The PDK used here is IHP SG13G2 with a modified .lib file: the timing, capacitance and power values were changed, while the .lef, .gds and wire RC files are unchanged. All results below are for the modified .lib, and differ from what the original PDK gives.

### config.mk
export PLATFORM = ihp-sg13g2
export DESIGN_NAME = riscv_muldiv
export DESIGN_NICKNAME = d
export VERILOG_FILES = /design/src/rtl/riscv_muldiv.sv
export SDC_FILE = /design/constraint.sdc
export NUM_CORES = 1
export LEC_CHECK = 0
export BUFFER_PORTS_ARGS = -buffer_cell sg13g2_buf_2
export CORE_ASPECT_RATIO = 2
export CORE_MARGIN = 25
export CORE_UTILIZATION = 52
export DETAILED_ROUTE_END_ITERATION = 7
export HOLD_SLACK_MARGIN = 0.06
export LIB_FILES = /design/modified/sg13g2_stdcell_typ_1p20V_25C.lib
export MAX_ROUTING_LAYER = Metal4
export PLACE_DENSITY = 0.8
export SLEW_MARGIN = 20
export SYNTH_ARGS = -nofsm -noshare
export SYNTH_HDL_FRONTEND = slang
export SYNTH_SLANG_ARGS = --single-unit
### constraint.sdc
create_clock -name clk -period 2.35 [get_ports clk]
set_input_delay 0.3525 -clock clk [delete_from_list [all_inputs] [get_ports clk]]
set_output_delay 0.3525 -clock clk [all_outputs]
set_load 0.05 [all_outputs]
### src/rtl/riscv_muldiv.sv
// riscv_muldiv: iterative RV32M multiply/divide unit.
// One radix-2 step per cycle. Latency is fixed and does not depend on the operands:
// capture, then XLEN steps, then one sign-fix cycle.
module riscv_muldiv #(
    parameter int XLEN = 32
) (
    input  logic            clk,
    input  logic            rst,
    input  logic            start,
    input  logic [2:0]      op,
    input  logic [XLEN-1:0] a,
    input  logic [XLEN-1:0] b,
    output logic            busy,
    output logic            done,
    output logic [XLEN-1:0] result
);
    localparam int CW = $clog2(XLEN);

    typedef enum logic [1:0] {IDLE, CALC, FIX} state_t;

    state_t          state_q, state_d;
    logic [CW-1:0]   cnt_q, cnt_d;
    logic [2:0]      op_q, op_d;
    // hi: product upper half / partial remainder; lo: multiplier / dividend-quotient
    logic [XLEN-1:0] hi_q, hi_d;
    logic [XLEN-1:0] lo_q, lo_d;
    // opd: multiplicand magnitude for multiply, divisor magnitude for divide
    logic [XLEN-1:0] opd_q, opd_d;
    logic            neg_main_q, neg_main_d;  // negate product / quotient
    logic            neg_rem_q, neg_rem_d;    // negate remainder
    logic            done_q, done_d;
    logic [XLEN-1:0] result_q, result_d;

    // Combinational temporaries
    logic              a_signed, b_signed, sa, sb;
    logic [XLEN-1:0]   mag_a, mag_b;
    logic [XLEN:0]     shifted, diff, sum;
    logic [2*XLEN-1:0] prod_s;
    logic [XLEN-1:0]   quot_s, rem_s;

    // Next-state logic: operand capture, one iteration step, and the final sign fix
    always_comb begin
        state_d    = state_q;
        cnt_d      = cnt_q;
        op_d       = op_q;
        hi_d       = hi_q;
        lo_d       = lo_q;
        opd_d      = opd_q;
        neg_main_d = neg_main_q;
        neg_rem_d  = neg_rem_q;
        done_d     = 1'b0;
        result_d   = result_q;

        // MUL, MULH, MULHSU, DIV and REM read rs1 as signed.
        // MUL, MULH, DIV and REM read rs2 as signed.
        // MUL keeps only the low half, so treating its operands as signed is harmless.
        a_signed = (op == 3'd0) || (op == 3'd1) || (op == 3'd2) || (op == 3'd4) || (op == 3'd6);
        b_signed = (op == 3'd0) || (op == 3'd1) || (op == 3'd4) || (op == 3'd6);
        sa       = a_signed & a[XLEN-1];
        sb       = b_signed & b[XLEN-1];
        mag_a    = sa ? -a : a;
        mag_b    = sb ? -b : b;

        shifted = {hi_q, lo_q[XLEN-1]};
        diff    = shifted - {1'b0, opd_q};
        sum     = {1'b0, hi_q} + (lo_q[0] ? {1'b0, opd_q} : {(XLEN+1){1'b0}});

        prod_s = neg_main_q ? -{hi_q, lo_q} : {hi_q, lo_q};
        quot_s = neg_main_q ? -lo_q : lo_q;
        rem_s  = neg_rem_q ? -hi_q : hi_q;

        case (state_q)
            IDLE: begin
                if (start) begin
                    op_d    = op;
                    cnt_d   = '0;
                    hi_d    = '0;
                    state_d = CALC;
                    if (op[2]) begin
                        lo_d       = mag_a;
                        opd_d      = mag_b;
                        // A zero divisor yields all ones, so its quotient is never negated.
                        neg_main_d = (sa ^ sb) & (b != '0);
                        neg_rem_d  = sa;
                    end else begin
                        lo_d       = mag_b;
                        opd_d      = mag_a;
                        neg_main_d = sa ^ sb;
                        neg_rem_d  = 1'b0;
                    end
                end
            end
            CALC: begin
                if (op_q[2]) begin
                    // Restoring division step. diff[XLEN] set means the trial subtraction borrowed.
                    if (!diff[XLEN]) begin
                        hi_d = diff[XLEN-1:0];
                        lo_d = {lo_q[XLEN-2:0], 1'b1};
                    end else begin
                        hi_d = shifted[XLEN-1:0];
                        lo_d = {lo_q[XLEN-2:0], 1'b0};
                    end
                end else begin
                    // Shift-add multiply step. The product shifts right into lo as the multiplier drains out.
                    hi_d = sum[XLEN:1];
                    lo_d = {sum[0], lo_q[XLEN-1:1]};
                end
                cnt_d = cnt_q + 1'b1;
                if (cnt_q == CW'(XLEN-1)) begin
                    state_d = FIX;
                end
            end
            FIX: begin
                case (op_q)
                    3'd0:          result_d = prod_s[XLEN-1:0];
                    3'd1, 3'd2,
                    3'd3:          result_d = prod_s[2*XLEN-1:XLEN];
                    3'd4, 3'd5:    result_d = quot_s;
                    default:       result_d = rem_s;
                endcase
                done_d  = 1'b1;
                cnt_d   = '0;
                state_d = IDLE;
            end
            default: state_d = IDLE;
        endcase
    end

    // State registers with synchronous reset
    always_ff @(posedge clk) begin
        if (rst) begin
            state_q    <= IDLE;
            cnt_q      <= '0;
            op_q       <= '0;
            hi_q       <= '0;
            lo_q       <= '0;
            opd_q      <= '0;
            neg_main_q <= 1'b0;
            neg_rem_q  <= 1'b0;
            done_q     <= 1'b0;
            result_q   <= '0;
        end else begin
            state_q    <= state_d;
            cnt_q      <= cnt_d;
            op_q       <= op_d;
            hi_q       <= hi_d;
            lo_q       <= lo_d;
            opd_q      <= opd_d;
            neg_main_q <= neg_main_d;
            neg_rem_q  <= neg_rem_d;
            done_q     <= done_d;
            result_q   <= result_d;
        end
    end

    assign busy   = (state_q != IDLE);
    assign done   = done_q;
    assign result = result_q;

endmodule
### ihp-sg13g2_excerpts/config.mk
# Some lines of ihp-sg13g2/config.mk
# The design's config.mk overrides what is set with ?=.
export DONT_USE_CELLS += \
sg13g2_lgcp_1 \
sg13g2_sighold \
sg13g2_slgcp_1 \
sg13g2_dfrbp_2
export IO_PLACER_V ?= Metal2
export IO_PLACER_H ?= Metal3
export MIN_ROUTING_LAYER    ?= Metal2
export MAX_ROUTING_LAYER    ?= Metal5
### ihp-sg13g2_excerpts/tech.lef
# Some lines of ihp-sg13g2/lef/sg13g2_tech.lef
LAYER Metal2
  TYPE ROUTING ;
  DIRECTION VERTICAL ;
  PITCH 0.48 ;
  WIDTH 0.20 ;
END Metal2
LAYER Metal3
  TYPE ROUTING ;
  DIRECTION HORIZONTAL ;
  PITCH 0.42 ;
  WIDTH 0.20 ;
END Metal3
LAYER Metal4
  TYPE ROUTING ;
  DIRECTION VERTICAL ;
  PITCH 0.48 ;
  WIDTH 0.20 ;
END Metal4
LAYER Metal5
  TYPE ROUTING ;
  DIRECTION HORIZONTAL ;
  PITCH 0.42 ;
  WIDTH 0.20 ;
END Metal5
# Some lines of ihp-sg13g2/lef/sg13g2_stdcell.lef
SITE CoreSite
  CLASS CORE ;
  SIZE 0.48 BY 3.78 ;
END CoreSite
### ihp-sg13g2_excerpts/setRC.tcl
# Some lines of ihp-sg13g2/setRC.tcl
# kohm/um and pF/um, for estimates until the routed wires are extracted.
set_layer_rc -layer Metal2 -resistance 2.53519E-03 -capacitance 1.69121E-04
set_layer_rc -layer Metal3 -resistance 1.54329E-03 -capacitance 1.82832E-04
set_layer_rc -layer Metal4 -resistance 6.31424E-04 -capacitance 1.66454E-04
set_layer_rc -layer Metal5 -resistance 6.84051E-04 -capacitance 8.57431E-05
set_wire_rc -signal -resistance 2.07259E-03 -capacitance 1.73072E-04
set_wire_rc -clock -resistance 2.48603E-03 -capacitance 1.44812E-04
### ihp-sg13g2_excerpts/modified/cells.lib
/* Modified .lib (not the original IHP SG13G2 values) */
/* An excerpt, not the whole library; the values are the modified ones that the flow read. It holds,
   for a selection of cell families, the type with the most total area after synthesis. It also
   covers part of the worst setup path after layout. Delay tables are given for some arcs of that
   path, cut to the rows and columns near its slews and loads. Where several tables fit an arc's
   edges, the slowest sets its delay; tables that set no delay on this path are left out. The other
   tables are samples, cut to their first index points. Other cells, attributes and tables are
   omitted. */
/* /design/modified/sg13g2_stdcell_typ_1p20V_25C.lib (modified) */
library (sg13g2_stdcell_typ_1p20V_25C) {
  delay_model : table_lookup;
  capacitive_load_unit (1,pf);
  leakage_power_unit : "1pW";
  time_unit : "1ns";
  voltage_unit : "1V";
  nom_voltage : 1.2;
  power_lut_template (POWER_7x7ds1) {
    variable_1 : input_transition_time;
    variable_2 : total_output_net_capacitance;
  }
  lu_table_template (TIMING_DELAY_7x7ds1) {
    variable_1 : input_net_transition;
    variable_2 : total_output_net_capacitance;
  }
  power_lut_template (passive_POWER_7x1ds1) {
    variable_1 : input_transition_time;
  }
  cell (sg13g2_a21oi_1) {
    area : 9.072;
    cell_leakage_power : 111.043;
    pin (Y) {
      direction : "output";
      function : "!((A1*A2)+B1)";
    }
    pin (A1) {
      direction : "input";
      capacitance : 0.0029235;
      rise_capacitance : 0.00289634;
      fall_capacitance : 0.00295066;
    }
    pin (A2) {
      direction : "input";
      capacitance : 0.00295801;
      rise_capacitance : 0.00300295;
      fall_capacitance : 0.00291307;
    }
    pin (B1) {
      direction : "input";
      capacitance : 0.00279194;
      rise_capacitance : 0.00286034;
      fall_capacitance : 0.00272356;
    }
  }
  cell (sg13g2_a22oi_1) {
    area : 10.8486;
    pin (Y) {
      direction : "output";
      function : "!((A1*A2)+(B1*B2))";
      timing () {
        related_pin : "B1";
        timing_sense : negative_unate;
        timing_type : combinational;
        when : "(A1 * !A2)";
        cell_rise (TIMING_DELAY_7x7ds1) {
          index_1 ("0.0186, 0.0966");
          index_2 ("0.001, 0.0234, 0.039");
          values ( \
            "0.055872, 0.185499, 0.273896", \
            "0.0858417, 0.220722, 0.309393" \
          );
        }
      }
    }
    pin (A1) {
      direction : "input";
      capacitance : 0.0030105;
      rise_capacitance : 0.00298815;
      fall_capacitance : 0.00303285;
    }
    pin (A2) {
      direction : "input";
      capacitance : 0.00300282;
      rise_capacitance : 0.00305265;
      fall_capacitance : 0.002953;
    }
    pin (B1) {
      direction : "input";
      capacitance : 0.00294673;
      rise_capacitance : 0.0030798;
      fall_capacitance : 0.00281368;
    }
    pin (B2) {
      direction : "input";
      capacitance : 0.00292493;
      rise_capacitance : 0.00298643;
      fall_capacitance : 0.00286344;
    }
  }
  cell (sg13g2_and2_1) {
    area : 9.072;
    cell_leakage_power : 191.278;
    pin (X) {
      direction : "output";
      function : "(A*B)";
      timing () {
        related_pin : "A";
        timing_sense : positive_unate;
        timing_type : combinational;
        cell_rise (TIMING_DELAY_7x7ds1) {
          index_1 ("0.0186, 0.0966");
          index_2 ("0.001, 0.0234, 0.039");
          values ( \
            "0.0470712, 0.0959082, 0.126937", \
            "0.0699259, 0.119454, 0.150429" \
          );
        }
      }
    }
    pin (A) {
      direction : "input";
      capacitance : 0.00264426;
      rise_capacitance : 0.00264614;
      fall_capacitance : 0.00264237;
    }
    pin (B) {
      direction : "input";
      capacitance : 0.00263756;
      rise_capacitance : 0.00269308;
      fall_capacitance : 0.00258205;
    }
  }
  cell (sg13g2_buf_1) {
    area : 7.2576;
    cell_leakage_power : 146.722;
    pin (X) {
      direction : "output";
      function : "A";
    }
    pin (A) {
      direction : "input";
      capacitance : 0.00226339;
      rise_capacitance : 0.00229273;
      fall_capacitance : 0.00223405;
    }
  }
  cell (sg13g2_buf_2) {
    area : 9.072;
    pin (X) {
      direction : "output";
      function : "A";
      timing () {
        related_pin : "A";
        timing_sense : positive_unate;
        timing_type : combinational;
        cell_fall (TIMING_DELAY_7x7ds1) {
          index_1 ("0.0186, 0.0966");
          index_2 ("0.001, 0.0468");
          values ( \
            "0.0421229, 0.0845719", \
            "0.0671568, 0.110503" \
          );
        }
      }
    }
    pin (A) {
      direction : "input";
      capacitance : 0.00261926;
      rise_capacitance : 0.002663;
      fall_capacitance : 0.00257552;
    }
  }
  cell (sg13g2_dfrbpq_1) {
    area : 48.9888;
    cell_leakage_power : 490.095;
    pin (Q) {
      direction : "output";
      function : "IQ";
      timing () {
        related_pin : "CLK";
        timing_sense : non_unate;
        timing_type : rising_edge;
        cell_rise (TIMING_DELAY_7x7ds1) {
          index_1 ("0.0186, 0.0966, 0.174");
          index_2 ("0.0234, 0.039, 0.0648");
          values ( \
            "0.194969, 0.233087, 0.296333", \
            "0.228538, 0.266758, 0.329688", \
            "0.25102, 0.28923, 0.352151" \
          );
        }
      }
    }
    pin (CLK) {
      direction : "input";
      capacitance : 0.00360058;
      rise_capacitance : 0.00386016;
      fall_capacitance : 0.00329775;
      internal_power () {
        rise_power (passive_POWER_7x1ds1) {
          index_1 ("0.0186, 0.0966");
          values ( \
            "0.00883744, 0.0085284" \
          );
        }
      }
    }
    pin (D) {
      direction : "input";
      capacitance : 0.00184551;
      rise_capacitance : 0.00183239;
      fall_capacitance : 0.00185864;
    }
    pin (RESET_B) {
      direction : "input";
      capacitance : 0.00661266;
      rise_capacitance : 0.00662557;
      fall_capacitance : 0.00660189;
    }
    ff (IQ,IQN) {
      clear : "RESET_B'";
      clocked_on : "CLK";
      next_state : "D";
    }
  }
  cell (sg13g2_inv_1) {
    area : 5.4432;
    cell_leakage_power : 82.5342;
    pin (Y) {
      direction : "output";
      function : "!(A)";
      timing () {
        related_pin : "A";
        timing_sense : negative_unate;
        timing_type : combinational;
        cell_fall (TIMING_DELAY_7x7ds1) {
          index_1 ("0.0186, 0.0966");
          index_2 ("0.001, 0.0234");
          values ( \
            "0.0167024, 0.0606045", \
            "0.0333347, 0.098994" \
          );
        }
      }
    }
    pin (A) {
      direction : "input";
      capacitance : 0.00341227;
      rise_capacitance : 0.00347385;
      fall_capacitance : 0.00335069;
    }
  }
  cell (sg13g2_mux2_1) {
    area : 18.144;
    cell_leakage_power : 302.997;
    pin (X) {
      direction : "output";
      function : "(!S*A0)+(S*A1)";
      timing () {
        related_pin : "A0";
        timing_sense : positive_unate;
        timing_type : combinational;
        cell_rise (TIMING_DELAY_7x7ds1) {
          index_1 ("0.0186, 0.0966, 0.174");
          index_2 ("0.001, 0.0234");
          values ( \
            "0.0575442, 0.108982", \
            "0.0834113, 0.135091", \
            "0.101014, 0.153344" \
          );
        }
      }
    }
    pin (A0) {
      direction : "input";
      capacitance : 0.00344788;
      rise_capacitance : 0.00350053;
      fall_capacitance : 0.00339522;
    }
    pin (A1) {
      direction : "input";
      capacitance : 0.00357692;
      rise_capacitance : 0.00362936;
      fall_capacitance : 0.00352448;
    }
    pin (S) {
      direction : "input";
      capacitance : 0.00626238;
      rise_capacitance : 0.00631977;
      fall_capacitance : 0.006205;
    }
  }
  cell (sg13g2_nand2_1) {
    area : 7.2576;
    cell_leakage_power : 86.9328;
    pin (Y) {
      direction : "output";
      function : "!(A*B)";
    }
    pin (A) {
      direction : "input";
      capacitance : 0.0041846;
      rise_capacitance : 0.00424508;
      fall_capacitance : 0.00412412;
    }
    pin (B) {
      direction : "input";
      capacitance : 0.00431827;
      rise_capacitance : 0.00448924;
      fall_capacitance : 0.00414729;
    }
  }
  cell (sg13g2_nand2b_1) {
    area : 9.072;
    pin (Y) {
      direction : "output";
      function : "!(!A_N*B)";
      timing () {
        related_pin : "A_N";
        timing_sense : positive_unate;
        timing_type : combinational;
        cell_fall (TIMING_DELAY_7x7ds1) {
          index_1 ("0.0186, 0.0966");
          index_2 ("0.001, 0.0234");
          values ( \
            "0.0513732, 0.130123", \
            "0.0777836, 0.157019" \
          );
        }
      }
    }
    pin (A_N) {
      direction : "input";
      capacitance : 0.00325116;
      rise_capacitance : 0.00329454;
      fall_capacitance : 0.00320778;
    }
    pin (B) {
      direction : "input";
      capacitance : 0.00438679;
      rise_capacitance : 0.00455838;
      fall_capacitance : 0.00421521;
    }
  }
  cell (sg13g2_nor2_1) {
    area : 7.2576;
    cell_leakage_power : 63.8511;
    pin (Y) {
      direction : "output";
      function : "!(A+B)";
    }
    pin (A) {
      direction : "input";
      capacitance : 0.00334475;
      rise_capacitance : 0.0033134;
      fall_capacitance : 0.0033761;
    }
    pin (B) {
      direction : "input";
      capacitance : 0.00321097;
      rise_capacitance : 0.00329205;
      fall_capacitance : 0.00312987;
    }
  }
  cell (sg13g2_nor3_1) {
    area : 9.072;
    pin (Y) {
      direction : "output";
      function : "!(A+B+C)";
      timing () {
        related_pin : "A";
        timing_sense : negative_unate;
        timing_type : combinational;
        cell_fall (TIMING_DELAY_7x7ds1) {
          index_1 ("0.0186, 0.0966");
          index_2 ("0.001, 0.0234");
          values ( \
            "0.0172378, 0.0487938", \
            "0.0365835, 0.0779173" \
          );
        }
      }
    }
    pin (A) {
      direction : "input";
      capacitance : 0.00331208;
      rise_capacitance : 0.00326714;
      fall_capacitance : 0.003357;
    }
    pin (B) {
      direction : "input";
      capacitance : 0.00332449;
      rise_capacitance : 0.00331392;
      fall_capacitance : 0.00333507;
    }
    pin (C) {
      direction : "input";
      capacitance : 0.00318864;
      rise_capacitance : 0.0032738;
      fall_capacitance : 0.00310347;
    }
  }
  cell (sg13g2_o21ai_1) {
    area : 9.072;
    cell_leakage_power : 116.509;
    pin (Y) {
      direction : "output";
      function : "!((A1+A2)*B1)";
      timing () {
        related_pin : "B1";
        timing_sense : negative_unate;
        timing_type : combinational;
        when : "(!A1 * A2)";
        cell_fall (TIMING_DELAY_7x7ds1) {
          index_1 ("0.0186, 0.0966, 0.174");
          index_2 ("0.001, 0.0234");
          values ( \
            "0.0265633, 0.109116", \
            "0.0446473, 0.143467", \
            "0.0542502, 0.172832" \
          );
        }
      }
      internal_power () {
        related_pin : "B1";
        rise_power (POWER_7x7ds1) {
          index_1 ("0.0186, 0.0966, 0.174");
          index_2 ("0.001, 0.0234");
          values ( \
            "0.000880331, 0.00114729", \
            "0.000800608, 0.0010246", \
            "0.000877684, 0.000949406" \
          );
        }
      }
    }
    pin (A1) {
      direction : "input";
      capacitance : 0.00475389;
      rise_capacitance : 0.00488449;
      fall_capacitance : 0.00462328;
    }
    pin (A2) {
      direction : "input";
      capacitance : 0.00471025;
      rise_capacitance : 0.00497383;
      fall_capacitance : 0.00444666;
    }
    pin (B1) {
      direction : "input";
      capacitance : 0.00452558;
      rise_capacitance : 0.00465246;
      fall_capacitance : 0.00439869;
    }
  }
  cell (sg13g2_or2_1) {
    area : 9.072;
    cell_leakage_power : 162.002;
    pin (X) {
      direction : "output";
      function : "(A+B)";
      timing () {
        related_pin : "B";
        timing_sense : positive_unate;
        timing_type : combinational;
        cell_fall (TIMING_DELAY_7x7ds1) {
          index_1 ("0.0186, 0.0966");
          index_2 ("0.001, 0.0234, 0.039");
          values ( \
            "0.0541903, 0.0950009, 0.11759", \
            "0.0743255, 0.115681, 0.138475" \
          );
        }
      }
    }
    pin (A) {
      direction : "input";
      capacitance : 0.00330813;
      rise_capacitance : 0.00329546;
      fall_capacitance : 0.00332077;
    }
    pin (B) {
      direction : "input";
      capacitance : 0.00307814;
      rise_capacitance : 0.00314761;
      fall_capacitance : 0.00300866;
    }
  }
  cell (sg13g2_tiehi) {
    area : 7.2576;
    cell_leakage_power : 60.9694;
    pin (L_HI) {
      direction : "output";
      function : "1";
    }
  }
  cell (sg13g2_xnor2_1) {
    area : 14.5152;
    cell_leakage_power : 206.453;
    pin (Y) {
      direction : "output";
      function : "!(A^B)";
      timing () {
        related_pin : "A";
        timing_sense : non_unate;
        timing_type : combinational;
        cell_rise (TIMING_DELAY_7x7ds1) {
          index_1 ("0.0186, 0.0966, 0.174");
          index_2 ("0.001, 0.0234");
          values ( \
            "0.041885, 0.14354", \
            "0.0630921, 0.168309", \
            "0.0762663, 0.189703" \
          );
        }
      }
      internal_power () {
        related_pin : "B";
        rise_power (POWER_7x7ds1) {
          index_1 ("0.0186, 0.0966, 0.174");
          index_2 ("0.001, 0.0234, 0.039");
          values ( \
            "0.0058069, 0.00578277, 0.00565102", \
            "0.00556075, 0.00567584, 0.00564787", \
            "0.00556483, 0.00568601, 0.00564587" \
          );
        }
      }
    }
    pin (A) {
      direction : "input";
      capacitance : 0.00719589;
      rise_capacitance : 0.00723837;
      fall_capacitance : 0.00715341;
    }
    pin (B) {
      direction : "input";
      capacitance : 0.00651304;
      rise_capacitance : 0.0065403;
      fall_capacitance : 0.00648577;
    }
  }
}
# results with the modified .lib
Word-level counts from Yosys, hierarchy flattened
Index checks and enable logic that the tools add are counted.
{"block": "classes", "n_mux": 25, "n_eq_ne": 14, "n_bitwise": 4, "add_sub_neg": 8, "n_reduce_logical": 19}
{"operator": "32-bit two-way mux", "count": 12}
{"operator": "32-bit negation", "count": 4}
{"operator": "32-bit case mux with 2 select lines", "count": 2}
{"operator": "32-bit case mux with 3 select lines", "count": 1}
{"operator": "64-bit two-way mux", "count": 1}
{"operator": "64-bit negation", "count": 1}
{"operator": "32-bit by 32-bit adder with 33-bit output", "count": 1}
{"operator": "33-bit by 32-bit subtractor with 33-bit output", "count": 1}
{"operator": "32-bit nonzero test", "count": 1}
{"operator": "5-bit case mux with 3 select lines", "count": 1}
{"operator": "3-bit equality test, second input constant", "count": 4}
{"operator": "3-bit by 2-bit equality test with 1-bit output, second input constant", "count": 3}
{"operator": "2-bit AND reduction", "count": 4}
{"operator": "3-bit by 1-bit equality test with 1-bit output, second input constant", "count": 2}
{"operator": "3-bit zero test", "count": 2}
{"operator": "1-bit logical OR", "count": 6}
{"operator": "5-bit by 1-bit adder with 5-bit output, second input constant", "count": 1}
{"operator": "5-bit equality test, second input constant", "count": 1}
{"operator": "5-bit two-way mux", "count": 1}
{"operator": "1-bit two-way mux", "count": 4}
{"operator": "2-bit two-way mux", "count": 2}
{"operator": "2-bit != test, second input constant", "count": 2}
{"operator": "2-bit case mux with 2 select lines", "count": 1}
{"operator": "2-bit nonzero test", "count": 2}
{"operator": "other kinds (8)", "count": 10}
{"block": "word_totals", "word_cells": 80, "output_inout_bits": 34, "ff_bits": 141}

Longest topological paths before layout
{"block": "depth", "word_depth": 10, "depth_mapped": 21, "ltp_nobuf": 14}

Worst setup path after synthesis
No wires, ideal clock.
{"block": "synth_path", "path_type": "input-to-reg", "from": "in a[0]", "to": "reg lo_q[30]", "t_arrival_ns": 1.881, "setup_ns": 0.118, "cell_stages": 17, "n_path_buf": 4, "setup_slack_ns": 0.351, "t_required_ns": 2.232, "path_cell_list": "buf_1 -> nor4_1 -> and4_1 -> buf_1 -> nand3b_1 -> buf_1 -> or4_1 -> nor4_2 -> and2_1 -> buf_1 -> nand3b_1 -> nor4_1 -> nand2b_1 -> and2_1 -> xor2_1 -> a221oi_1 -> a221oi_1"}
{"block": "synth_via", "elab_chain_cells": 5}
{"item": "start: declaration", "line": "11", "text": "input logic [XLEN-1:0] a,"}
{"item": "32-bit negation", "line": "61", "text": "mag_a = sa ? -a : a;"}
{"item": "32-bit two-way mux", "line": "61"}
{"item": "32-bit two-way mux", "line": "79", "text": "if (op[2]) begin"}
{"item": "32-bit two-way mux", "line": "74", "text": "if (start) begin"}
{"item": "32-bit case mux with 2 select lines", "line": "72", "text": "case (state_q)"}
{"item": "end signal: assignment", "line": "147", "text": "lo_q <= lo_d;"}
{"item": "end: declaration", "line": "26", "text": "logic [XLEN-1:0] lo_q, lo_d;"}
No other way between the ends. The select of a mux whose other input is x is not followed.
A chain may end at the register's enable or synchronous reset.

Worst setup path in the final report
{"block": "layout_path", "from": "reg hi_q[9]", "to": "reg hi_q[31]"}
{"block": "layout_via", "elab_chain_cells": 4, "word_cells_on_any_way": 5}
{"item": "start: declaration", "line": "25", "text": "logic [XLEN-1:0] hi_q, hi_d;"}
{"item": "start signal: assignment", "line": "146", "text": "hi_q <= hi_d;"}
{"item": "33-bit by 32-bit subtractor with 33-bit output", "line": "65", "text": "diff = shifted - {1'b0, opd_q};"}
{"item": "32-bit two-way mux", "line": "96", "text": "if (!diff[XLEN]) begin"}
{"item": "32-bit two-way mux (*)", "line": "94", "text": "if (op_q[2]) begin"}
{"item": "32-bit case mux with 2 select lines (*)", "line": "72"}
Mark *: on every way between the ends. The rest lies on a longest branch, timed or not.

Use of the excerpt's cells after synthesis
{"cell": "dfrbpq_1", "count": 141, "area_um2": 6907.4}
{"cell": "xnor2_1", "count": 197, "area_um2": 2859.5}
{"cell": "o21ai_1", "count": 287, "area_um2": 2603.7}
{"cell": "nor2_1", "count": 284, "area_um2": 2061.2}
{"cell": "buf_1", "count": 261, "area_um2": 1894.2}
{"cell": "a21oi_1", "count": 174, "area_um2": 1578.5}
{"cell": "nand2_1", "count": 217, "area_um2": 1574.9}
{"cell": "mux2_1", "count": 69, "area_um2": 1251.9}
{"cell": "a22oi_1", "count": 57, "area_um2": 618.4}
{"cell": "nor3_1", "count": 59, "area_um2": 535.2}
{"cell": "nand2b_1", "count": 54, "area_um2": 489.9}
{"cell": "inv_1", "count": 81, "area_um2": 440.9}
{"cell": "or2_1", "count": 38, "area_um2": 344.7}
{"cell": "and2_1", "count": 32, "area_um2": 290.3}
{"cell": "buf_2", "count": 23, "area_um2": 208.7}
{"cell": "tiehi", "count": 1, "area_um2": 7.3}
{"cell": "other types (16)", "count": 342, "area_um2": 4356.4}
{"cell": "total", "count": 2317, "area_um2": 28023.1}

Slew, load and delay along the final worst setup path
Extracted parasitics: loads include the wires, and delays are computed at the effective capacitance, not at the whole load.
{"block": "layout_path_start", "path_type": "reg-to-reg", "launch_clock_arrival_ns": 0.1905}
{"cell": "dfrbpq_1", "arc": "CLK -> Q", "edges": "rise -> rise", "wire_delay_in_ns": 0.0000, "input_transition_ns": 0.0165, "output_load_pF": 0.0380, "cell_delay_ns": 0.2292, "t_out_ns": 0.4197}
{"cell": "a22oi_1", "arc": "A2 -> Y", "edges": "rise -> fall", "wire_delay_in_ns": 0.0013, "input_transition_ns": 0.1403, "output_load_pF": 0.0101, "cell_delay_ns": 0.1318, "t_out_ns": 0.5527}
{"cell": "buf_2", "arc": "A -> X", "edges": "fall -> fall", "wire_delay_in_ns": 0.0001, "input_transition_ns": 0.0899, "output_load_pF": 0.0109, "cell_delay_ns": 0.0743, "t_out_ns": 0.6271}
{"cell": "or2_1", "arc": "B -> X", "edges": "fall -> fall", "wire_delay_in_ns": 0.0002, "input_transition_ns": 0.0215, "output_load_pF": 0.0036, "cell_delay_ns": 0.0597, "t_out_ns": 0.6869}
{"cell": "a221oi_1", "arc": "B2 -> Y", "edges": "fall -> rise", "wire_delay_in_ns": 0.0000, "input_transition_ns": 0.0186, "output_load_pF": 0.0067, "cell_delay_ns": 0.1553, "t_out_ns": 0.8423}
{"cell": "buf_2", "arc": "A -> X", "edges": "rise -> rise", "wire_delay_in_ns": 0.0001, "input_transition_ns": 0.1463, "output_load_pF": 0.0154, "cell_delay_ns": 0.0908, "t_out_ns": 0.9332}
{"cell": "inv_1", "arc": "A -> Y", "edges": "rise -> fall", "wire_delay_in_ns": 0.0003, "input_transition_ns": 0.0317, "output_load_pF": 0.0095, "cell_delay_ns": 0.0375, "t_out_ns": 0.9710}
{"cell": "a221oi_1", "arc": "B2 -> Y", "edges": "fall -> rise", "wire_delay_in_ns": 0.0000, "input_transition_ns": 0.0308, "output_load_pF": 0.0170, "cell_delay_ns": 0.2490, "t_out_ns": 1.2200}
{"cell": "buf_2", "arc": "A -> X", "edges": "rise -> rise", "wire_delay_in_ns": 0.0006, "input_transition_ns": 0.2628, "output_load_pF": 0.0229, "cell_delay_ns": 0.1196, "t_out_ns": 1.3402}
{"cell": "a21o_1", "arc": "A2 -> X", "edges": "rise -> rise", "wire_delay_in_ns": 0.0006, "input_transition_ns": 0.0437, "output_load_pF": 0.0104, "cell_delay_ns": 0.1226, "t_out_ns": 1.4634}
{"cell": "buf_8", "arc": "A -> X", "edges": "rise -> rise", "wire_delay_in_ns": 0.0001, "input_transition_ns": 0.0542, "output_load_pF": 0.0250, "cell_delay_ns": 0.0569, "t_out_ns": 1.5204}
{"cell": "a21o_1", "arc": "A1 -> X", "edges": "rise -> rise", "wire_delay_in_ns": 0.0004, "input_transition_ns": 0.0186, "output_load_pF": 0.0044, "cell_delay_ns": 0.0898, "t_out_ns": 1.6106}
{"cell": "nor4_1", "arc": "B -> Y", "edges": "rise -> fall", "wire_delay_in_ns": 0.0000, "input_transition_ns": 0.0356, "output_load_pF": 0.0082, "cell_delay_ns": 0.0344, "t_out_ns": 1.6450}
{"cell": "a22oi_1", "arc": "B1 -> Y", "edges": "fall -> rise", "wire_delay_in_ns": 0.0001, "input_transition_ns": 0.0333, "output_load_pF": 0.0133, "cell_delay_ns": 0.1333, "t_out_ns": 1.7784}
{"cell": "buf_2", "arc": "A -> X", "edges": "rise -> rise", "wire_delay_in_ns": 0.0002, "input_transition_ns": 0.1424, "output_load_pF": 0.0115, "cell_delay_ns": 0.0858, "t_out_ns": 1.8644}
{"cell": "o21ai_1", "arc": "B1 -> Y", "edges": "rise -> fall", "wire_delay_in_ns": 0.0002, "input_transition_ns": 0.0270, "output_load_pF": 0.0117, "cell_delay_ns": 0.0688, "t_out_ns": 1.9334}
{"cell": "a22oi_1", "arc": "A2 -> Y", "edges": "fall -> rise", "wire_delay_in_ns": 0.0001, "input_transition_ns": 0.0754, "output_load_pF": 0.0041, "cell_delay_ns": 0.0998, "t_out_ns": 2.0333}
{"cell": "nor3_1", "arc": "A -> Y", "edges": "rise -> fall", "wire_delay_in_ns": 0.0000, "input_transition_ns": 0.0718, "output_load_pF": 0.0125, "cell_delay_ns": 0.0500, "t_out_ns": 2.0833}
{"cell": "buf_1", "arc": "A -> X", "edges": "fall -> fall", "wire_delay_in_ns": 0.0001, "input_transition_ns": 0.0369, "output_load_pF": 0.0089, "cell_delay_ns": 0.0551, "t_out_ns": 2.1385}
{"cell": "nand2b_1", "arc": "A_N -> Y", "edges": "fall -> fall", "wire_delay_in_ns": 0.0001, "input_transition_ns": 0.0253, "output_load_pF": 0.0049, "cell_delay_ns": 0.0672, "t_out_ns": 2.2058}
{"cell": "a221oi_1", "arc": "A2 -> Y", "edges": "fall -> rise", "wire_delay_in_ns": 0.0000, "input_transition_ns": 0.0360, "output_load_pF": 0.0038, "cell_delay_ns": 0.1477, "t_out_ns": 2.3535}
{"block": "layout_path_end", "t_arrival_ns": 2.3536, "t_required_ns": 2.4181, "setup_slack_ns": 0.0645}

# results with the modified .lib
==> impl_metrics.json <==
{
  "fin_worst_skew_ns": 0.0115,
  "drv_fanout": 1,
  "path_clk_slew_ns": 0.02,
  "grt_max_degree": 17,
  "power_density_nw_per_um2": 242,
  "r2r_start": "hi_q[9]$_SDFFE_PP0P_",
  "antenna_cells": 0,
  "synth-warning-count": 1,
  "hold_viol_final": 0,
  "die_h_um": 378,
  "start_util": 0.527,
  "worst_pin_slew_ns": 0.367,
  "rows": 86,
  "tritoncts.num_buffers": 49,
  "fmax_ghz": 0.438,
  "dp_hpwl_mm": 58.0,
  "die_area_um2": 81000,
  "yosys_most_used_dff": "dfrbpq_1",
  "setup.worst_path.start_class": "flip-flop",
  "rrSetupSlack_ns": 0.06,
  "final_common_cell": "o21ai_1",
  "crit_type": "flip-flop to flip-flop",
  "critPathRequiredTime_ns": 2.42,
  "cts-root-buf": "buf_16",
  "clock-sinks": 141,
  "core_area_um2": 53200,
  "critPathArrivalTime_ns": 2.35,
  "synth_cell_types": 32,
  "mostFrequentLayoutCells": "o21ai_1 (287), nor2_1 (284), buf_1 (270)",
  "grt_pass1_wl_mm": 110,
  "violations": "fanout limit",
  "syn-cell-area_um2": 28000,
  "outcome": "finished with violations",
  "htree_levels": 5,
  "clk_latency_ns": 0.20,
  "min_period_ns": 2.29,
  "rsz0062_at_grt": "yes",
  "hp-start": "cnt_q[4]$_SDFFE_PP0P_",
  "leakagePower_nw": 1580,
  "fill_cells": 2890,
  "vias": 17566,
  "cts_tree": "done",
  "wl_per_cell_um": 27.7,
  "syn-mean-instance-area_um2": 12.1,
  "crit_start": "hi_q[9]$_SDFFE_PP0P_",
  "wl_metal3_mm": 27.0,
  "io_buffers": 103,
  "drc": 0,
  "cts_buffer_depth": 3,
  "first_pass_iters": 5,
  "antenna_found_initial": 0,
  "maxSlewViolCount": 0,
  "taps": 0,
  "drt-initial-drc-count": 1811,
  "drtAntennaViolNets": 0,
  "syn-instance-count": 2317,
  "fin_util": 0.609,
  "grt_overflow": 0,
  "wl_metal2_mm": 35.1,
  "place.gp.congestion": 0.669,
  "wl_metal4_mm": 10.7,
  "cap_viol_max_count": 0,
  "via_per_inst": 6.70,
  "finalCritPeriodShare": 0.973,
  "crit_path_max_fanout": 6,
  "whs_ns": 0.266,
  "fin_nets": 2682,
  "die_w_um": 214,
  "finalSetupViolCount": 0,
  "irDropWorstVdd_v": 0.00993,
  "worst_setup_path_end_kind": "flip-flop",
  "yosys_register_bits": 141,
  "wirelength_mm": 72.8,
  "gr-usage-all-layers": 0.162,
  "grt_pass1_vias": 16114,
  "syn2layout_area_growth_pct": 15.6,
  "drive_gt1_frac": 0.0862,
  "ys_seq_area_frac": 0.246,
  "ios": 104,
  "min_path_type": "flip-flop to flip-flop",
  "relSlewSlack": 0.853
}
[metrics by stage]
| step | cells | area [um2] | setup TNS, ns | setup slack (ns) | power [mW] |
|---|---|---|---|---|---|
| 5_1_grt | 2623 | 32400 | -0.126 | -0.0782 | 8.13 |
| 3_3_place_gp | 2545 | 29800 | -0.0203 | -0.0203 | 4.50 |
| 6_report | 2623 | 32400 | 0 | 0.0645 | 7.84 |
| 2_1_floorplan | 2457 | 29000 | 0 | 0.351 | 4.08 |
| 3_5_place_dp | 2545 | 29800 | -0.179 | -0.108 | 4.54 |
| 4_1_cts | 2609 | 32200 | 0 | 0.0172 | 7.78 |
[cell usage after synthesis, types with 5 or more instances]
library cell / count / area share
xor2_1: 67 / 0.035
or3_1: 13 / 0.0059
a21o_1: 25 / 0.011
buf_8: 5 / 0.0042
mux2_1: 69 / 0.045
and4_1: 5 / 0.0026
buf_4: 12 / 0.0062
and3_1: 12 / 0.0054
nor3_1: 59 / 0.019
o21ai_1: 287 / 0.093
a21oi_1: 174 / 0.056
nand2_1: 217 / 0.056
nor4_2: 5 / 0.0039
nor2_1: 284 / 0.074
and2_1: 32 / 0.010
or2_1: 38 / 0.012
or4_1: 7 / 0.0036
nand3b_1: 14 / 0.0063
nand3_1: 51 / 0.017
xnor2_1: 197 / 0.10
buf_2: 23 / 0.0074
nor4_1: 21 / 0.0082
nor2b_1: 35 / 0.011
a221oi_1: 60 / 0.031
nand4_1: 8 / 0.0031
dfrbpq_1: 141 / 0.25
nand2b_1: 54 / 0.017
inv_1: 81 / 0.016
buf_1: 261 / 0.068
a22oi_1: 57 / 0.022
[cell families (layout without fill, tap and decap cells)]
kind of cell	count (synthesis)	count (layout)	share of synthesized area
AO/OA/AOI/OAI	605	605	0.215
XOR/XNOR	264	264	0.137
buffers and inverters	382	548	0.101
flip-flops	141	141	0.246
multiplexers	69	69	0.0447
other	1	141	0.000259
AND/OR/NAND/NOR	855	855	0.256
[power by group]
group / switching (mW) / internal (mW)
Clock: 1.23 / 2.00
Sequential: 0.162 / 2.75
Combinational: 1.23 / 0.464
Total: 2.62 / 5.22
[per-layer routing]
metal	track usage	share of wire
Metal2	0.308	0.48
Metal3	0.152	0.37
Metal4	0.0271	0.15
Metal5	-	0
[worst max-delay path: stages (launching register included)]
cell and delay (ns):
dfrbpq_1 0.23, a22oi_1 0.13, buf_2 0.07, or2_1 0.06, a221oi_1 0.16, buf_2 0.09
inv_1 0.04, a221oi_1 0.25, buf_2 0.12, a21o_1 0.12, buf_8 0.06, a21o_1 0.09
nor4_1 0.03, a22oi_1 0.13, buf_2 0.09, o21ai_1 0.07, a22oi_1 0.10, nor3_1 0.05
buf_1 0.06, nand2b_1 0.07, a221oi_1 0.15
[sequential cells by signal, indices dropped and copies added, names as in the netlist]
| name | count |
|---|---|
| hi_q | 32 |
| result | 32 |
| lo_q | 32 |
| op_q | 3 |
| opd_q | 32 |
| state_q | 2 |
| cnt_q | 5 |
| neg_main_q | 1 |
| done | 1 |
| neg_rem_q | 1 |
[final timing paths]
path | end | cells past startpoint
max | hi_q[31]$_SDFFE_PP0P_ | 20
min | state_q[1]$_SDFFE_PP0P_ | 2
max reg2reg | hi_q[31]$_SDFFE_PP0P_ | 20
min reg2reg | state_q[1]$_SDFFE_PP0P_ | 2
[area by class of cell]
cell class	instances	area, um2	area share
multi-input cells	1793	18300	0.566
flip-flops and latches	141	6930	0.214
repair buffers	405	3270	0.101
clock buffers	62	2410	0.0744
tie cells	141	1020	0.0316
inverters	81	445	0.0137
[timing repair]
item / 4_1_cts / 5_1_grt
endpoints found under the hold margin: 0 / 0
endpoints found under the setup margin: 3 / 17
hold buffers: 0 / 0
resized for setup: 4 / 25
pin swaps: 4 / 15
setup buffers: 2 / 14
gates cloned: 0 / 0
Note: power is estimated with default switching activity, not from simulation.
